`config.mk`:
```
export PLATFORM = ihp-sg13g2
export DESIGN_NAME = pc_sequencer_flat
export DESIGN_NICKNAME = d
export VERILOG_FILES = /design/src/rtl/pc_pkg.sv /design/src/rtl/pc_sequencer_if.sv /design/src/rtl/pc_ras.sv /design/src/rtl/pc_sequencer.sv /design/src/flat_wrapper.sv
export SDC_FILE = /design/constraint.sdc
export NUM_CORES = 1
export LEC_CHECK = 0
export ABC_AREA = 1
export BUFFER_PORTS_ARGS = -buffer_cell sg13g2_buf_2
export CORE_MARGIN = 35
export CORE_UTILIZATION = 39
export DETAILED_ROUTE_END_ITERATION = 7
export PLACE_DENSITY_LB_ADDON = 0.15
export SYNTH_ARGS = -nofsm -noshare
export SYNTH_HDL_FRONTEND = slang
export SYNTH_HIERARCHICAL = 1
export SYNTH_SLANG_ARGS = --single-unit
```
`constraint.sdc`:
```
create_clock -name Clk -period 4.38 [get_ports Clk]
set_input_delay 0.438 -clock Clk [delete_from_list [all_inputs] [get_ports Clk]]
set_output_delay 0.438 -clock Clk [all_outputs]
set_load 0.005 [all_outputs]
```
`src/rtl/pc_pkg.sv`:
```
// pc_pkg: next-PC select codes and a constant log2 helper shared by the PC sequencer
package pc_pkg;
  localparam logic [2:0] SEL_HOLD = 3'd0;
  localparam logic [2:0] SEL_SEQ  = 3'd1;
  localparam logic [2:0] SEL_BR   = 3'd2;
  localparam logic [2:0] SEL_J    = 3'd3;
  localparam logic [2:0] SEL_JR   = 3'd4;
  localparam logic [2:0] SEL_CALL = 3'd5;
  localparam logic [2:0] SEL_RET  = 3'd6;
  function automatic int clog2(input int v);
    int r;
    r = 0;
    for (int i = 0; i < 31; i++) if ((1 << i) < v) r = i + 1;
    return r;
  endfunction
endpackage

```
`src/rtl/pc_sequencer_if.sv`:
```
// pc_sequencer_if: fetch-control bundle between the front end and the PC sequencer
interface pc_sequencer_if #(parameter int ADDR_WIDTH = 32) ();
  logic                  Stall;
  logic                  BranchTaken;
  logic [ADDR_WIDTH-1:0] BranchOffset;
  logic                  Jump;
  logic [ADDR_WIDTH-1:0] JumpTarget;
  logic                  JumpReg;
  logic [ADDR_WIDTH-1:0] RegTarget;
  logic                  Call;
  logic                  Return;
  logic [ADDR_WIDTH-1:0] PCResult;
  logic [ADDR_WIDTH-1:0] PCPlusInc;
  logic                  RasEmpty;
  logic                  RasFull;
  logic                  MisalignFault;
  modport master (
    output Stall, BranchTaken, BranchOffset, Jump, JumpTarget, JumpReg, RegTarget, Call, Return,
    input  PCResult, PCPlusInc, RasEmpty, RasFull, MisalignFault
  );
  modport slave (
    input  Stall, BranchTaken, BranchOffset, Jump, JumpTarget, JumpReg, RegTarget, Call, Return,
    output PCResult, PCPlusInc, RasEmpty, RasFull, MisalignFault
  );
endinterface

```
`src/rtl/pc_ras.sv`:
```
// pc_ras: circular return-address stack that overwrites its oldest entry when full
module pc_ras
  import pc_pkg::*;
#(
  parameter int ADDR_WIDTH = 32,
  parameter int RAS_DEPTH  = 4
) (
  input  logic                  Clk,
  input  logic                  Reset,
  input  logic                  push,
  input  logic                  pop,
  input  logic [ADDR_WIDTH-1:0] push_data,
  output logic [ADDR_WIDTH-1:0] top,
  output logic                  empty,
  output logic                  full
);
  localparam int PW = clog2(RAS_DEPTH);
  localparam int CW = PW + 1;
  logic [ADDR_WIDTH-1:0] mem [RAS_DEPTH];
  logic [PW-1:0]         ptr;
  logic [CW-1:0]         cnt, cnt_next;
  assign top = mem[ptr - PW'(1)];
  // count saturates on push-when-full because the oldest slot is simply reused
  always_comb cnt_next = push ? (full ? cnt : cnt + CW'(1)) : (pop && !empty) ? cnt - CW'(1) : cnt;
  // storage is not reset; entries are only visible once the count covers them
  always_ff @(posedge Clk) if (Reset && push) mem[ptr] <= push_data;
  // pointer, count and registered occupancy flags
  always_ff @(posedge Clk) begin
    if (!Reset) begin
      ptr   <= '0;
      cnt   <= '0;
      empty <= 1'b1;
      full  <= 1'b0;
    end else begin
      ptr   <= push ? ptr + PW'(1) : (pop && !empty) ? ptr - PW'(1) : ptr;
      cnt   <= cnt_next;
      empty <= cnt_next == '0;
      full  <= cnt_next == CW'(RAS_DEPTH);
    end
  end
endmodule

```
`src/rtl/pc_sequencer.sv`:
```
// pc_sequencer: fetch PC register with prioritised next-PC selection, RAS and misalignment fault
module pc_sequencer
  import pc_pkg::*;
#(
  parameter int                    ADDR_WIDTH   = 32,
  parameter logic [ADDR_WIDTH-1:0] RESET_VECTOR = '0,
  parameter int                    INC          = 4,
  parameter int                    RAS_DEPTH    = 4
) (
  input logic          Clk,
  input logic          Reset,
  pc_sequencer_if.slave bus
);
  localparam int                    LSB  = clog2(INC);
  localparam logic [ADDR_WIDTH-1:0] MASK = ADDR_WIDTH'(INC - 1);
  logic [2:0]            sel;
  logic [ADDR_WIDTH-1:0] pc, pc_inc, next_pc, top;
  logic                  misal, push, pop, empty, full, fault;
  assign pc_inc = pc + ADDR_WIDTH'(INC);
  // fixed priority: stall, return, call, jump-register, jump, branch, sequential
  always_comb sel = bus.Stall ? SEL_HOLD : bus.Return ? SEL_RET : bus.Call ? SEL_CALL :
                    bus.JumpReg ? SEL_JR : bus.Jump ? SEL_J : bus.BranchTaken ? SEL_BR : SEL_SEQ;
  // only the selected source reaches next_pc, so idle target inputs may float
  always_comb next_pc = sel == SEL_RET ? (empty ? bus.RegTarget : top) :
                        (sel == SEL_CALL || sel == SEL_J) ? bus.JumpTarget :
                        sel == SEL_JR ? bus.RegTarget :
                        sel == SEL_BR ? pc_inc + (bus.BranchOffset << LSB) :
                        sel == SEL_SEQ ? pc_inc : pc;
  assign misal = sel != SEL_HOLD && sel != SEL_SEQ && |(next_pc & MASK);
  assign push  = sel == SEL_CALL && !misal;
  assign pop   = sel == SEL_RET && !empty && !misal;
  pc_ras #(.ADDR_WIDTH(ADDR_WIDTH), .RAS_DEPTH(RAS_DEPTH)) u_ras (
    .Clk(Clk), .Reset(Reset), .push(push), .pop(pop), .push_data(pc_inc),
    .top(top), .empty(empty), .full(full)
  );
  // a rejected target holds the PC and raises a one-cycle fault
  always_ff @(posedge Clk) begin
    if (!Reset) begin
      pc    <= RESET_VECTOR;
      fault <= 1'b0;
    end else begin
      pc    <= (sel != SEL_HOLD && !misal) ? next_pc : pc;
      fault <= misal;
    end
  end
  assign bus.PCResult      = pc;
  assign bus.PCPlusInc     = pc_inc;
  assign bus.RasEmpty      = empty;
  assign bus.RasFull       = full;
  assign bus.MisalignFault = fault;
endmodule

```
`src/flat_wrapper.sv`:
```
// flat-port wrapper written by rule: the top's interface ports become plain ports
module pc_sequencer_flat import pc_pkg::*;
#(
  parameter int                    ADDR_WIDTH   = 32,
  parameter logic [ADDR_WIDTH-1:0] RESET_VECTOR = '0,
  parameter int                    INC          = 4,
  parameter int                    RAS_DEPTH    = 4
)
  (Clk, Reset, bus_Stall, bus_BranchTaken, bus_BranchOffset, bus_Jump, bus_JumpTarget, bus_JumpReg, bus_RegTarget, bus_Call, bus_Return, bus_PCResult, bus_PCPlusInc, bus_RasEmpty, bus_RasFull, bus_MisalignFault);
  pc_sequencer_if #(.ADDR_WIDTH(ADDR_WIDTH)) bus_i ();
  input logic Clk;
  input logic Reset;
  input wire logic [$bits(bus_i.Stall)-1:0] bus_Stall;
  input wire logic [$bits(bus_i.BranchTaken)-1:0] bus_BranchTaken;
  input wire logic [$bits(bus_i.BranchOffset)-1:0] bus_BranchOffset;
  input wire logic [$bits(bus_i.Jump)-1:0] bus_Jump;
  input wire logic [$bits(bus_i.JumpTarget)-1:0] bus_JumpTarget;
  input wire logic [$bits(bus_i.JumpReg)-1:0] bus_JumpReg;
  input wire logic [$bits(bus_i.RegTarget)-1:0] bus_RegTarget;
  input wire logic [$bits(bus_i.Call)-1:0] bus_Call;
  input wire logic [$bits(bus_i.Return)-1:0] bus_Return;
  output wire logic [$bits(bus_i.PCResult)-1:0] bus_PCResult;
  output wire logic [$bits(bus_i.PCPlusInc)-1:0] bus_PCPlusInc;
  output wire logic [$bits(bus_i.RasEmpty)-1:0] bus_RasEmpty;
  output wire logic [$bits(bus_i.RasFull)-1:0] bus_RasFull;
  output wire logic [$bits(bus_i.MisalignFault)-1:0] bus_MisalignFault;
  assign bus_i.Stall = bus_Stall;
  assign bus_i.BranchTaken = bus_BranchTaken;
  assign bus_i.BranchOffset = bus_BranchOffset;
  assign bus_i.Jump = bus_Jump;
  assign bus_i.JumpTarget = bus_JumpTarget;
  assign bus_i.JumpReg = bus_JumpReg;
  assign bus_i.RegTarget = bus_RegTarget;
  assign bus_i.Call = bus_Call;
  assign bus_i.Return = bus_Return;
  assign bus_PCResult = bus_i.PCResult;
  assign bus_PCPlusInc = bus_i.PCPlusInc;
  assign bus_RasEmpty = bus_i.RasEmpty;
  assign bus_RasFull = bus_i.RasFull;
  assign bus_MisalignFault = bus_i.MisalignFault;
  pc_sequencer #(.ADDR_WIDTH(ADDR_WIDTH), .RESET_VECTOR(RESET_VECTOR), .INC(INC), .RAS_DEPTH(RAS_DEPTH)) u_core (.Clk(Clk), .Reset(Reset), .bus(bus_i));
endmodule
```
==> reports/summary.md, run 1 <==
The flow ran to the end, but the final reports show violations. The final reports fail on max-fanout violations. The signal on the critical path passes through nand3_1 -> nor2_2 -> nand3_1 -> nor2b_2 -> nand2_2 -> nor2_2 -> nand3_1 -> nand3b_1 -> inv_2 -> nand4_1 -> nor2b_2 -> nand2_2 -> nor2_2 -> nand3_1 -> nor2b_2 -> nand3_1 -> nor2b_2 -> nand2_2 -> nor2_2 -> nand3_1 -> xor2_1 -> inv_1 -> buf_2. The run gives 1 as the number of max-fanout violations in the final report.

The tools report the timing startpoint of the critical path as u_core/bus.PCResult[2]. The worst hold path was traced through 2 stages. The initial antenna violation count came out at 0.

The commonest cells after synthesis are 274 x sg13g2_nand2_1, 214 x sg13g2_a21oi_1, 168 x sg13g2_dfrbpq_1. Setup repair after global routing left no endpoint under its margin. The kind of path behind the tightest hold check is reg -> reg. The most common cell in the synthesized netlist is sg13g2_nand2_1.

The proportion of layout cells with a drive suffix above 1 is 13.8%, and the final-layout fill cell count is 3060. The logs give 0 for the max-cap violation count and 0 for the total setup violations reported at the end of the flow. The number of clock buffers added by TritonCTS is 49. The shortest clock period the worst path allows after layout is 3.90 ns.

In the routed design, unresolved DRC markers number 0. The post-synthesis sequential area ratio was 42.5%; the final hold violation count was 0. For this design the ratio of total power to cell area is 199 mW/mm2. The portion of synthesized cell area occupied by the leading cell type was 42.5%. Clock-pin slew was measured on the worst setup and hold paths at 0.03 ns. Summing all multi-input logic gate instances after layout gives 0.00939 mm2. The floorplan step defined a die boundary enclosing 0.0857 mm2. The tree built by TritonCTS fans out to 168 sinks. In this run the number of cells on the critical path is 23. After routing, the total negative slack on setup checks comes to 0 ns. The logs give 0.38 ns for the latest clock arrival within the worst-skew pair and 17 for the largest net degree at the start of global routing. The setup path with the least slack is of type reg -> out.

The number of distinct library cells after synthesis is 36. The number of antenna diodes in the final layout is 0. In the global route stage, overall resource usage came out at 7.60%. The count of H-tree levels built during CTS came out at 5.

The most numerous cell type found on the critical path is sg13g2_nand3_1. For this block, the routed nets add up to 50600 um of wire. The number of buffers added to fix hold violations after cts came out at 0.

Most used flip-flop cell after synthesis: sg13g2_dfrbpq_1. The post-synthesis average cell area was 13.4 um2; the detailed router's first-iteration violation count was 465. The data required time of the critical path came out at 3.94 ns.

Pin placement for this block handled 171 I/O pins. Measured along the y axis, the die boundary spans 293 um. The largest total area in the synthesized netlist belongs to sg13g2_dfrbpq_1.

The tools report the worst hold endpoint as u_core/u_ras/mem[0][9]. The horizontal extent of the die works out to 293 um. In this run switching power makes up 21.2% of total power.

For this design the static power due to leakage is 1670 nW. The total overflow left after global routing is 0. The overall via count from detail_route was 10400; the fraction of power consumed by combinational cells was 13.3%.

Per report_power, the clock group accounts for 34.6% of the total. The count of buffers added on input and output ports is 168. The worst setup path is captured at an output pin. Final hold analysis gives a worst-case slack of 0.291 ns. The worst-case IR drop observed on VDD is 5.48 mV. At the pin with the least slew margin, the transition time is 0.498 ns. The biggest fanout along the worst timing path works out to 7. The flow inserted 0 tap cells. The tools report the worst slew margin relative to its limit as 80.1%. STA classifies the critical path startpoint as a flop.

For the setup slack of the most critical reg-to-reg path, the log shows 0.57 ns. The startpoint identified for the worst register-to-register timing path is u_core/bus.PCResult[2]. Start point of the worst hold path: u_core/u_ras/mem[0][9]. The final net count was 1955. The internal power of the cells totals 3.67 mW.

The sequential cells in the finished layout cover a total of 0.00823 mm2. The tools report the number of global-route vias before repair as 10900. After legalization and detailed placement, the total HPWL measured 42100 um. The floorplan has 58 rows.

The detail-routed via count per cell came out at 5.61. From synthesis to final layout, the design area changed by 20.9%. The tools report the worst reg2reg path endpoint as u_core/bus.PCResult[30]. Master cell of the clock root buffer: sg13g2_buf_8. The cell area that synthesis handed to floorplanning was 0.0193 mm2.

The first global-routing pass estimated 74600 um of wire. The detailed-route wire length per cell is 27.2 um, and the first-pass iteration count of the detailed router is 4. The sum of buffers and inverters on the critical path came out at 3. The initial utilization of the core area, before any placement, comes to 39.7%. The run gives 0.476 ns as the smallest setup slack after layout. On the critical path, the stage with the largest delay is an instance of sg13g2_dfrbpq_1. Once detail routing completed, the nets flagged for antenna violations numbered 0. Total number of yosys warnings: 5. On the worst path, the slowest cell contributes a delay of 0.28 ns.

The core area came out at 0.0487 mm2. The maximum clock rate is 0.256 GHz. OpenSTA, run right after detailed placement, puts the worst setup slack at 0.517 ns.

The kind of cell adding the most delay to the critical path was simple AND/OR/NAND/NOR gates. Synthesis inferred 168 register bits. Data on the critical path arrives at its endpoint at 3.47 ns. In the finished design, the share of the clock period the worst path needs comes to 89.1%. Routability-driven placement finished with a final weighted congestion of 0.575. Summed over all nets, the switching power comes to 0.990 mW. The clock passes through at most 3 buffers.

The count of cells along the worst register-to-register path came out at 32. Registers are responsible for 52.1% of the overall power. The max-slew violation total from the final report came out at 0. TritonCTS built the clock tree. In the post-synthesis netlist, the biggest area contributors are sg13g2_dfrbpq_1 43%, sg13g2_nand2_1 10%, sg13g2_a21oi_1 10%, sg13g2_nor2_1 6.3%, sg13g2_o21ai_1 5.5%.

The setup skew after layout is 0.00793 ns, and the gate count of the mapped netlist is 1439.
==> cell usage in the layout (no fill, tap or decap), types with 4 or more instances in the layout <==
| master | count |
|---|---|
| sg13g2_a21o_1 | 11 |
| sg13g2_a21oi_1 | 214 |
| sg13g2_a22oi_1 | 65 |
| sg13g2_and2_1 | 4 |
| sg13g2_buf_1 | 116 |
| sg13g2_buf_16 | 16 |
| sg13g2_buf_2 | 168 |
| sg13g2_buf_8 | 33 |
| sg13g2_dfrbpq_1 | 168 |
| sg13g2_inv_1 | 122 |
| sg13g2_nand2_1 | 274 |
| sg13g2_nand2_2 | 14 |
| sg13g2_nand2b_1 | 23 |
| sg13g2_nand3_1 | 73 |
| sg13g2_nand3b_1 | 5 |
| sg13g2_nor2_1 | 167 |
| sg13g2_nor2_2 | 10 |
| sg13g2_nor2b_1 | 11 |
| sg13g2_nor2b_2 | 4 |
| sg13g2_nor3_1 | 6 |
| sg13g2_o21ai_1 | 117 |
| sg13g2_or2_1 | 8 |
| sg13g2_tiehi | 168 |
| sg13g2_xnor2_1 | 24 |
| sg13g2_xor2_1 | 16 |
==> layer usage <==
| metal | vias up | GRT usage [%] | routed length (um) |
|---|---|---|---|
| Metal1 | 5558 | - | - |
| Metal2 | 4693 | 16.5 | 24000 |
| Metal3 | 173 | 13.8 | 25200 |
| Metal4 | 0 | 0.288 | 1450 |
| Metal5 | - | 0 | 0 |
==> worst reg2reg max path: cells and delay by family (launching register included) <==
kind | cells | stage delay [ns]
DFF | 1 | 0.28
and+or+nand+nor | 25 | 2.71
buffers and inverters | 2 | 0.15
AOI/OAI and AO/OA | 3 | 0.21
xor gates and xnor gates | 2 | 0.33
==> power groups by stage <==
stage	Sequential, mW	Clock (mW)	Combinational (mW)
final	2.43	1.61	0.620
after global routing	2.44	1.69	0.705
after CTS	2.43	1.62	0.623
after detailed placement	2.44	0	0.620
after global placement	2.44	0	0.609
after floorplan	2.42	0	0.406
==> layout make-up <==
type	instances	area share (%)
tie cells	168	5.21
clock inverters	8	0.186
flip-flops and latches	168	35.2
repair buffers	284	10.1
inverters	117	2.76
clock buffers	49	6.43
multi-input cells	1063	40.1
==> worst max path at each step <==
stage,end
after floorplan,u_core/bus.PCResult[30]
after global placement,u_core/bus.PCResult[31]
after detailed placement,u_core/bus.PCResult[30]
after CTS,bus_PCPlusInc[31]
after global routing,bus_PCPlusInc[31]
final,bus_PCPlusInc[31]
==> cells by family (layout without fill, tap and decap cells) <==
family	after synthesis	count (layout)	share of synthesized area, %
flip-flops	168	168	42.5
buffers and inverters	206	458	8.87
other	2	168	0.0750
AND/OR/NAND/NOR	609	609	25.1
multiplexers	2	2	0.188
XOR/XNOR	40	40	3.00
AO/OA/AOI/OAI	412	412	20.3
==> per-stage QoR <==
stage	power [mW]	std cells	cell area, um2	utilization (%)
after global placement	3.05	1798	21800	44.8
after detailed placement	3.06	1798	21800	44.8
after CTS	4.67	1855	23400	48.0
after floorplan	2.82	1605	20600	-
after global routing	4.84	1857	23400	48.0
final	4.66	1857	23400	48.0
==> repair_timing <==
action                                  4_1_cts  5_1_grt
setup buffers                                 0        2
endpoints found under the setup margin        0        1
gates resized for setup                       0        0
==> state kept, by name, indices dropped and copies added (netlist names) <==
| register | flops |
|---|---|
| u_core/u_ras/cnt | 3 |
| u_core/bus.PCResult | 32 |
| u_core/u_ras/mem | 128 |
| u_core/u_ras/ptr | 2 |
| u_core/u_ras/full | 1 |
| u_core/bus.MisalignFault | 1 |
| u_core/u_ras/empty | 1 |
Note: power is estimated with default switching activity, not from simulation.
==> run 2, diff against run 1 <==
Settings changed: CORE_ASPECT_RATIO from default to 1.1, SLEW_MARGIN from default to 30.
==> reports/summary.md, run 2 (synthesized netlist as in run 1, its figures left out) <==
The run finished, with violations left. The final reports fail on max-fanout violations. After the first detailed-routing iteration, the DRC count stood at 450. The cell sitting at the root of the clock tree is a sg13g2_buf_8.

The tools report the latest clock arrival within the worst-skew pair as 0.38 ns. Global routing used 7.59% of the available tracks across all layers. Headroom to the max-slew limit came out at 80.8%. The biggest fanout along the worst timing path works out to 7. From synthesis to final layout, the design area changed by 21.0%. The power per cell area works out to 199 mW/mm2. The most common cell after layout, fill and taps aside is sg13g2_nand2_1. The most critical setup path has its endpoint at bus_PCPlusInc[31]. The max-slew violation total from the final report was 0; the setup slack of the most critical reg-to-reg path was 0.52 ns.

The total internal power is 3.67 mW. The setup skew after layout is 0.00720 ns, and the largest net degree at the start of global routing is 17. Walking the worst path, the cells encountered are nand3_1 -> nor2_2 -> nand3_1 -> nor2b_2 -> nand2_2 -> nor2_2 -> nand3_1 -> nand3b_1 -> inv_2 -> nand4_1 -> nor2b_2 -> nand2_2 -> nor2_2 -> nand3_1 -> nor2b_2 -> nand3_1 -> nor2b_2 -> nand2_2 -> nor2_2 -> nand3_1 -> xor2_1 -> inv_1 -> buf_2. For the pin with the worst max-slew slack, the measured transition is 0.481 ns. Measured along the x axis, the die boundary spans 282 um.

The run gives 171 as the I/O pin total. Summed over all nets, the switching power comes to 0.993 mW. Summing all multi-input logic gate instances after layout gives 0.00939 mm2. The TritonCTS buffer count is 49, and the detailed placer's ending HPWL is 41900 um. The critical path contains buffers and inverters numbering 3 combined.

Final hold violation count: 0. Setup repair after global routing left no endpoint under its margin. Buffers placed on the I/O ports in this run total 168. The clock drives 168 sinks. For the total setup violations reported at the end of the flow, the log shows 0.

The maximum clock rate is 0.255 GHz, and the data required time of the critical path is 3.94 ns. The pre-antenna-repair detailed-routing pass consisted of 4 iterations. The clock period could shrink to 3.92 ns. The cell with the most instances on the worst path was sg13g2_nand3_1.

TritonCTS built the clock tree. The delay of the slowest critical-path stage works out to 0.26 ns. The run gives 1 as the number of max-fanout violations in the final report. The area of the die is 0.0857 mm2, and the buffer depth of the longest clock path is 3. After clock tree synthesis, the clock-pin slew on the worst setup and hold paths is 0.03 ns.

The register with the most flip-flops in the layout has 128 of them. The tools report the initial antenna violation count as 0. The cell area after placement is 0.0219 mm2, and the global-route wire length before repair is 74800 um. The overall die height was 304 um. Buffers inserted to repair hold after CTS numbered 0. After the last flow step, the layout net total stands at 1958. The tools report the final-layout fill cell count as 3075. Tracing the worst setup path back leads to its startpoint at u_core/bus.PCResult[2].

The worst path uses 89.4% of the clock period. Sequential cells burn 52.0% of the power. The final instance area came out at 0.0234 mm2. The worst setup path is launched from a flop. The proportion of power drawn by the clock network is 34.8%.

The number of global-route vias before repair came out at 10700. Among all stages on the critical path, the largest delay is contributed by sg13g2_dfrbpq_1. After global routing the overflow that remains totals 0. The tools report the total wire length after detailed routing as 50600 um.

Measured in cells, the most critical reg-to-reg path has a length of 32. Across the whole layout, storage elements account for 0.00823 mm2. The proportion of layout cells with a drive suffix above 1 is 13.8%. The tools report the tapcell count as 0. The worst register-to-register path begins at u_core/bus.PCResult[2]. Kind of path behind the tightest hold check: reg -> reg. The run gives 61 as the row count. Max-cap violations in this run came to 0. The global placer's final weighted congestion is 0.571. More flip-flops sit in one register than any other, and that register is u_core/u_ras/mem.

The detail route stage leaves a number of antenna-violating nets equal to 0. The run gives 13.3% as the fraction of power consumed by combinational cells. Overall via count from detail_route: 10500. Type of destination of the critical path: an output pin. On the critical path the largest part of the delay comes from simple AND/OR/NAND/NOR gates. The leakage power total came out at 1680 nW. The critical path in this run is classified as reg -> out. 0 antenna diodes ended up in the layout. Dividing the detail-routed via count by the number of cells gives 5.65. For the total DRC errors in the routed layout, the log shows 0. The critical path crosses 23 cells after its start point. The endpoint identified for the worst register-to-register timing path is u_core/bus.PCResult[30]. The run gives 0.289 ns as the tightest hold margin.

The detailed-route wire length per cell was 27.2 um; the initial cell density of the core was 39.6%. IR analysis of the VDD net gives a maximum drop of 5.96 mV. In this run the number of H-tree levels came out at 5. The critical path data arrival time is 3.48 ns. The total negative slack for setup checks came out at 0 ns. In the layout the commonest cells are 274 x sg13g2_nand2_1, 214 x sg13g2_a21oi_1, 168 x sg13g2_buf_2, 168 x sg13g2_dfrbpq_1, 168 x sg13g2_tiehi. In this run the standard cell core region covers 0.0489 mm2. The fraction of power spent switching nets works out to 21.3%.
==> run 2: changes by cell type in the layout (fill, tap and decap cells not counted), sizes merged <==
cell	previous run	this run
buf	333	336
==> run 2: repair_timing <==
action | in CTS | in global routing
setup buffers | 0 | 2
gates resized for setup | 0 | 0
setup endpoints to repair | 0 | 1
==> run 2: how the worst min path moves through the flow <==
stage,start,endpoint,slack (ns),depth (start not counted)
final,u_core/u_ras/mem[0][4],u_core/u_ras/mem[0][4],0.29,2
after detailed placement,u_core/u_ras/mem[0][2],u_core/u_ras/mem[0][2],0.28,2
after global routing,u_core/u_ras/mem[0][12],u_core/u_ras/mem[0][12],0.30,2
after CTS,u_core/u_ras/mem[0][12],u_core/u_ras/mem[0][12],0.29,2
after global placement,u_core/u_ras/mem[0][9],u_core/u_ras/mem[0][9],0.28,2
after floorplan,u_core/u_ras/mem[0][11],u_core/u_ras/mem[0][11],0.27,2
==> run 2: power groups by stage <==
stage          Combinational (mW)  Sequential, mW  Clock, mW
5_1_grt                     0.703            2.44       1.70
4_1_cts                     0.620            2.42       1.63
3_5_place_dp                0.617            2.44          0
2_1_floorplan               0.406            2.42          0
6_report                    0.618            2.42       1.62
3_3_place_gp                0.608            2.44          0
==> run 2: cell type report <==
cell class | count | area share [%]
clock buffer | 49 | 6.42
clock inverter | 8 | 0.186
inverter | 117 | 2.76
multi-input combinational | 1063 | 40.1
sequential | 168 | 35.1
tie | 168 | 5.21
timing repair buffer | 287 | 10.2
==> run 2: stage by stage <==
stage	setup WS [ns]	std cells	utilization, %	total power [mW]
2_1_floorplan	1.19	1605	-	2.82
3_3_place_gp	0.549	1801	44.7	3.04
3_5_place_dp	0.534	1801	44.7	3.06
4_1_cts	0.360	1858	47.8	4.68
5_1_grt	0.00513	1860	47.9	4.84
6_report	0.464	1860	47.9	4.66
==> run 2: tightest hold or removal path: stages (launching register included) <==
cell             delay [ns]
sg13g2_dfrbpq_1        0.17
sg13g2_nand2_1         0.04
sg13g2_o21ai_1         0.04
==> run 2: metal layers <==
layer | share of wire [%] | global-route usage [%] | routed length (um) | up-vias
Metal1 | - | - | - | 5559
Metal2 | 48 | 17.0 | 24400 | 4777
Metal3 | 48 | 13.3 | 24300 | 175
Metal4 | 3.6 | 0.368 | 1840 | 2
Metal5 | 0.034 | 0 | 17 | -
==> run 3, diff against run 2 <==
Settings changed: CORE_UTILIZATION 39 to 50.
==> reports/summary.md, run 3 (synthesized netlist as in run 1, its figures left out) <==
The detail-routed via count per cell was 5.73. The delay of the slowest critical-path stage was 0.26 ns. The die covers 0.0712 mm2. The number of gates resized after CTS was 0. STA classifies the critical path startpoint as a flop.

The first-pass iteration count of the detailed router is 4, and the maximum clock rate is 0.251 GHz. The max-slew violation total from the final report came out at 0. The kind of path behind the tightest hold check is reg -> reg. After detailed routing, the Metal3 layer carries 23600 um of wire. The slowest stage of the critical path is the sg13g2_dfrbpq_1 cell. Counting every sink on the clock net gives 168.

By instance count, the cell type seen most on the critical path is sg13g2_nand3_1. In the layout the commonest cells are 274 x sg13g2_nand2_1, 214 x sg13g2_a21oi_1, 168 x sg13g2_buf_2, 168 x sg13g2_dfrbpq_1, 168 x sg13g2_tiehi. Once detail routing completed, the nets flagged for antenna violations numbered 0.

VDD sags by at most 4.73 mV. The proportion of layout cells with a drive suffix above 1 came out at 13.8%. The Metal2 capacity usage during global routing was 20.5%. Clock tree synthesis selected as its root buffer the cell sg13g2_buf_8.

Across all setup checks in the final design, the least slack found is 0.397 ns. The register ranked first by flip-flop count was u_core/u_ras/mem. The post-route clock period utilization was 90.9%; the shortest clock period the worst path allows after layout was 3.98 ns.

The final net count is 1955. The power per cell area came out at 199 mW/mm2. The class of the most critical setup path is reg -> out.

STA classifies the critical path endpoint as an output pin. The clock passes through at most 3 buffers. The layer carrying the most global-route usage is Metal2. Routability-driven placement finished with a final weighted congestion of 0.569.

The register with the most flip-flops in the layout has 128 of them. For this design, the CTS-stage hold fixing added 0 buffers. Metal3 usage in global routing: 15.5%. The initial cell density of the core was 51.6%. The number of max-fanout violations in the final report is 1, and the area added between synthesis and finish is 20.9%. The run finished, with violations left. For the final hold violation count, the log shows 0. Walking the worst path, the cells encountered are nand3_1 -> nor2_2 -> nand3_1 -> nor2b_2 -> nand2_2 -> nor2_2 -> nand3_1 -> nand3b_1 -> inv_2 -> nand4_1 -> nor2b_2 -> nand2_2 -> nor2_2 -> nand3_1 -> nor2b_2 -> nand3_1 -> nor2b_2 -> nand2_2 -> nor2_2 -> nand3_1 -> xor2_1 -> inv_1 -> buf_2. The latest clock arrival within the worst-skew pair was 0.37 ns.

Clock-pin slew was measured on the worst setup and hold paths at 0.03 ns. Across all hold checks on the routed design, the worst slack comes to 0.286 ns. The post-placement setup slack is 0.514 ns, and the largest net degree at the start of global routing is 17.

The tools report the overall via count from detail_route as 10600. In this run the tool buffered the top-level ports with 168 buffer cells. The post-CTS repair timing setup buffer count is 0. Biggest fanout along the worst timing path: 7.

Setup repair after global routing left no endpoint under its margin. The leakage power total was 994 nW. Metal4 track utilization from global routing: 0.262%.

Setup violations remaining at the end of the flow were counted as 0. The global-route wire length before repair was 73200 um; the routed length on Metal2 was 23900 um. The run gives 0 as the total DRC errors in the routed layout. The run gives 0 as the initial antenna violation count.

Horizontal extent of the die: 258 um. The data required time of the critical path came out at 3.94 ns. After detailed routing, the average wire length per cell comes to 26.6 um. Summed over all nets, the half-perimeter wirelength after detailed placement is 40700 um.

The routed wire length on Metal4 is 1950 um. Clock tree synthesis inserted a total of 49 buffers. Global routing used 8.95% of the available tracks.

The floorplan step set the die height to 276 um. The logs give 0 for the max-cap violation count and 5 for the count of H-tree levels built during CTS. For the final routed database, the setup TNS stands at 0 ns. In this run, the number of DRC markers left after iteration 0 of detailed routing was 541. For the pin with the worst max-slew slack, the measured transition is 0.718 ns.

The number of antenna diodes in the final layout is 0. Data arrives at the worst endpoint at 3.55 ns. The setup skew after layout is 0.00766 ns, and the residual overflow from global routing is 0. The worst slew margin relative to its limit is 71.4%, and the tapcell count is 0. Most common cell after layout, fill and taps aside: sg13g2_nand2_1. The initialized floorplan defines 53 standard-cell rows. The run gives 171 as the I/O pin total. TritonCTS built the clock tree. Number of global-route vias before repair: 10600.

The total area inside the core boundary comes to 0.0375 mm2. The total wire length after detailed routing is 49500 um. The checks that failed: max-fanout violations.
-- run 3: cell count changes in the layout (fill, tap and decap cells not counted) --
cell / delta
sg13g2_buf_1: -3
-- run 3: critical path, delay by kind of cell, from the launching register on --
| family | cells | cell delay, ns |
|---|---|---|
| DFF | 1 | 0.26 |
| xor gates and xnor gates | 1 | 0.12 |
| buffers and inverters | 3 | 0.34 |
| and+or+nand+nor | 19 | 2.46 |
-- run 3: worst paths after layout --
kind	from	end	slack, ns	cells past startpoint
max	u_core/bus.PCResult[2]	bus_PCPlusInc[31]	0.40	23
min	u_core/u_ras/mem[0][13]	u_core/u_ras/mem[0][13]	0.29	2
max reg2reg	u_core/bus.PCResult[2]	u_core/bus.PCResult[31]	0.46	33
min reg2reg	u_core/u_ras/mem[0][13]	u_core/u_ras/mem[0][13]	0.29	2
-- run 3: stage by stage --
| stage | utilization (%) | total power [mW] | cell area (um2) | std cells |
|---|---|---|---|---|
| after global routing | 62.4 | 4.82 | 23400 | 1857 |
| after detailed placement | 58.2 | 3.06 | 21800 | 1799 |
| after CTS | 62.4 | 4.66 | 23400 | 1856 |
| final | 62.4 | 4.66 | 23400 | 1857 |
| after global placement | 58.2 | 3.03 | 21800 | 1799 |
| after floorplan | - | 2.82 | 20600 | 1605 |
-- run 3: power breakdown --
| part | total (mW) | internal [mW] | switching, mW |
|---|---|---|---|
| Sequential | 2.43 | 2.34 | 0.0826 |
| Clock | 1.61 | 1.09 | 0.516 |
| Combinational | 0.625 | 0.235 | 0.390 |
-- run 3: metal layers --
metal	part of all wire, %	vias to the layer above
Metal5	0	-
Metal4	4.0	0
Metal3	48	255
Metal2	48	4817
Metal1	-	5566
-- run 3: area by class of cell --
| class | count | area (um2) |
|---|---|---|
| timing repair buffer | 284 | 2370 |
| clock inverter | 8 | 43.5 |
| tie | 168 | 1220 |
| sequential | 168 | 8230 |
| fill | 2047 | 14100 |
| clock buffer | 49 | 1500 |
| inverter | 117 | 646 |
| multi-input combinational | 1063 | 9390 |
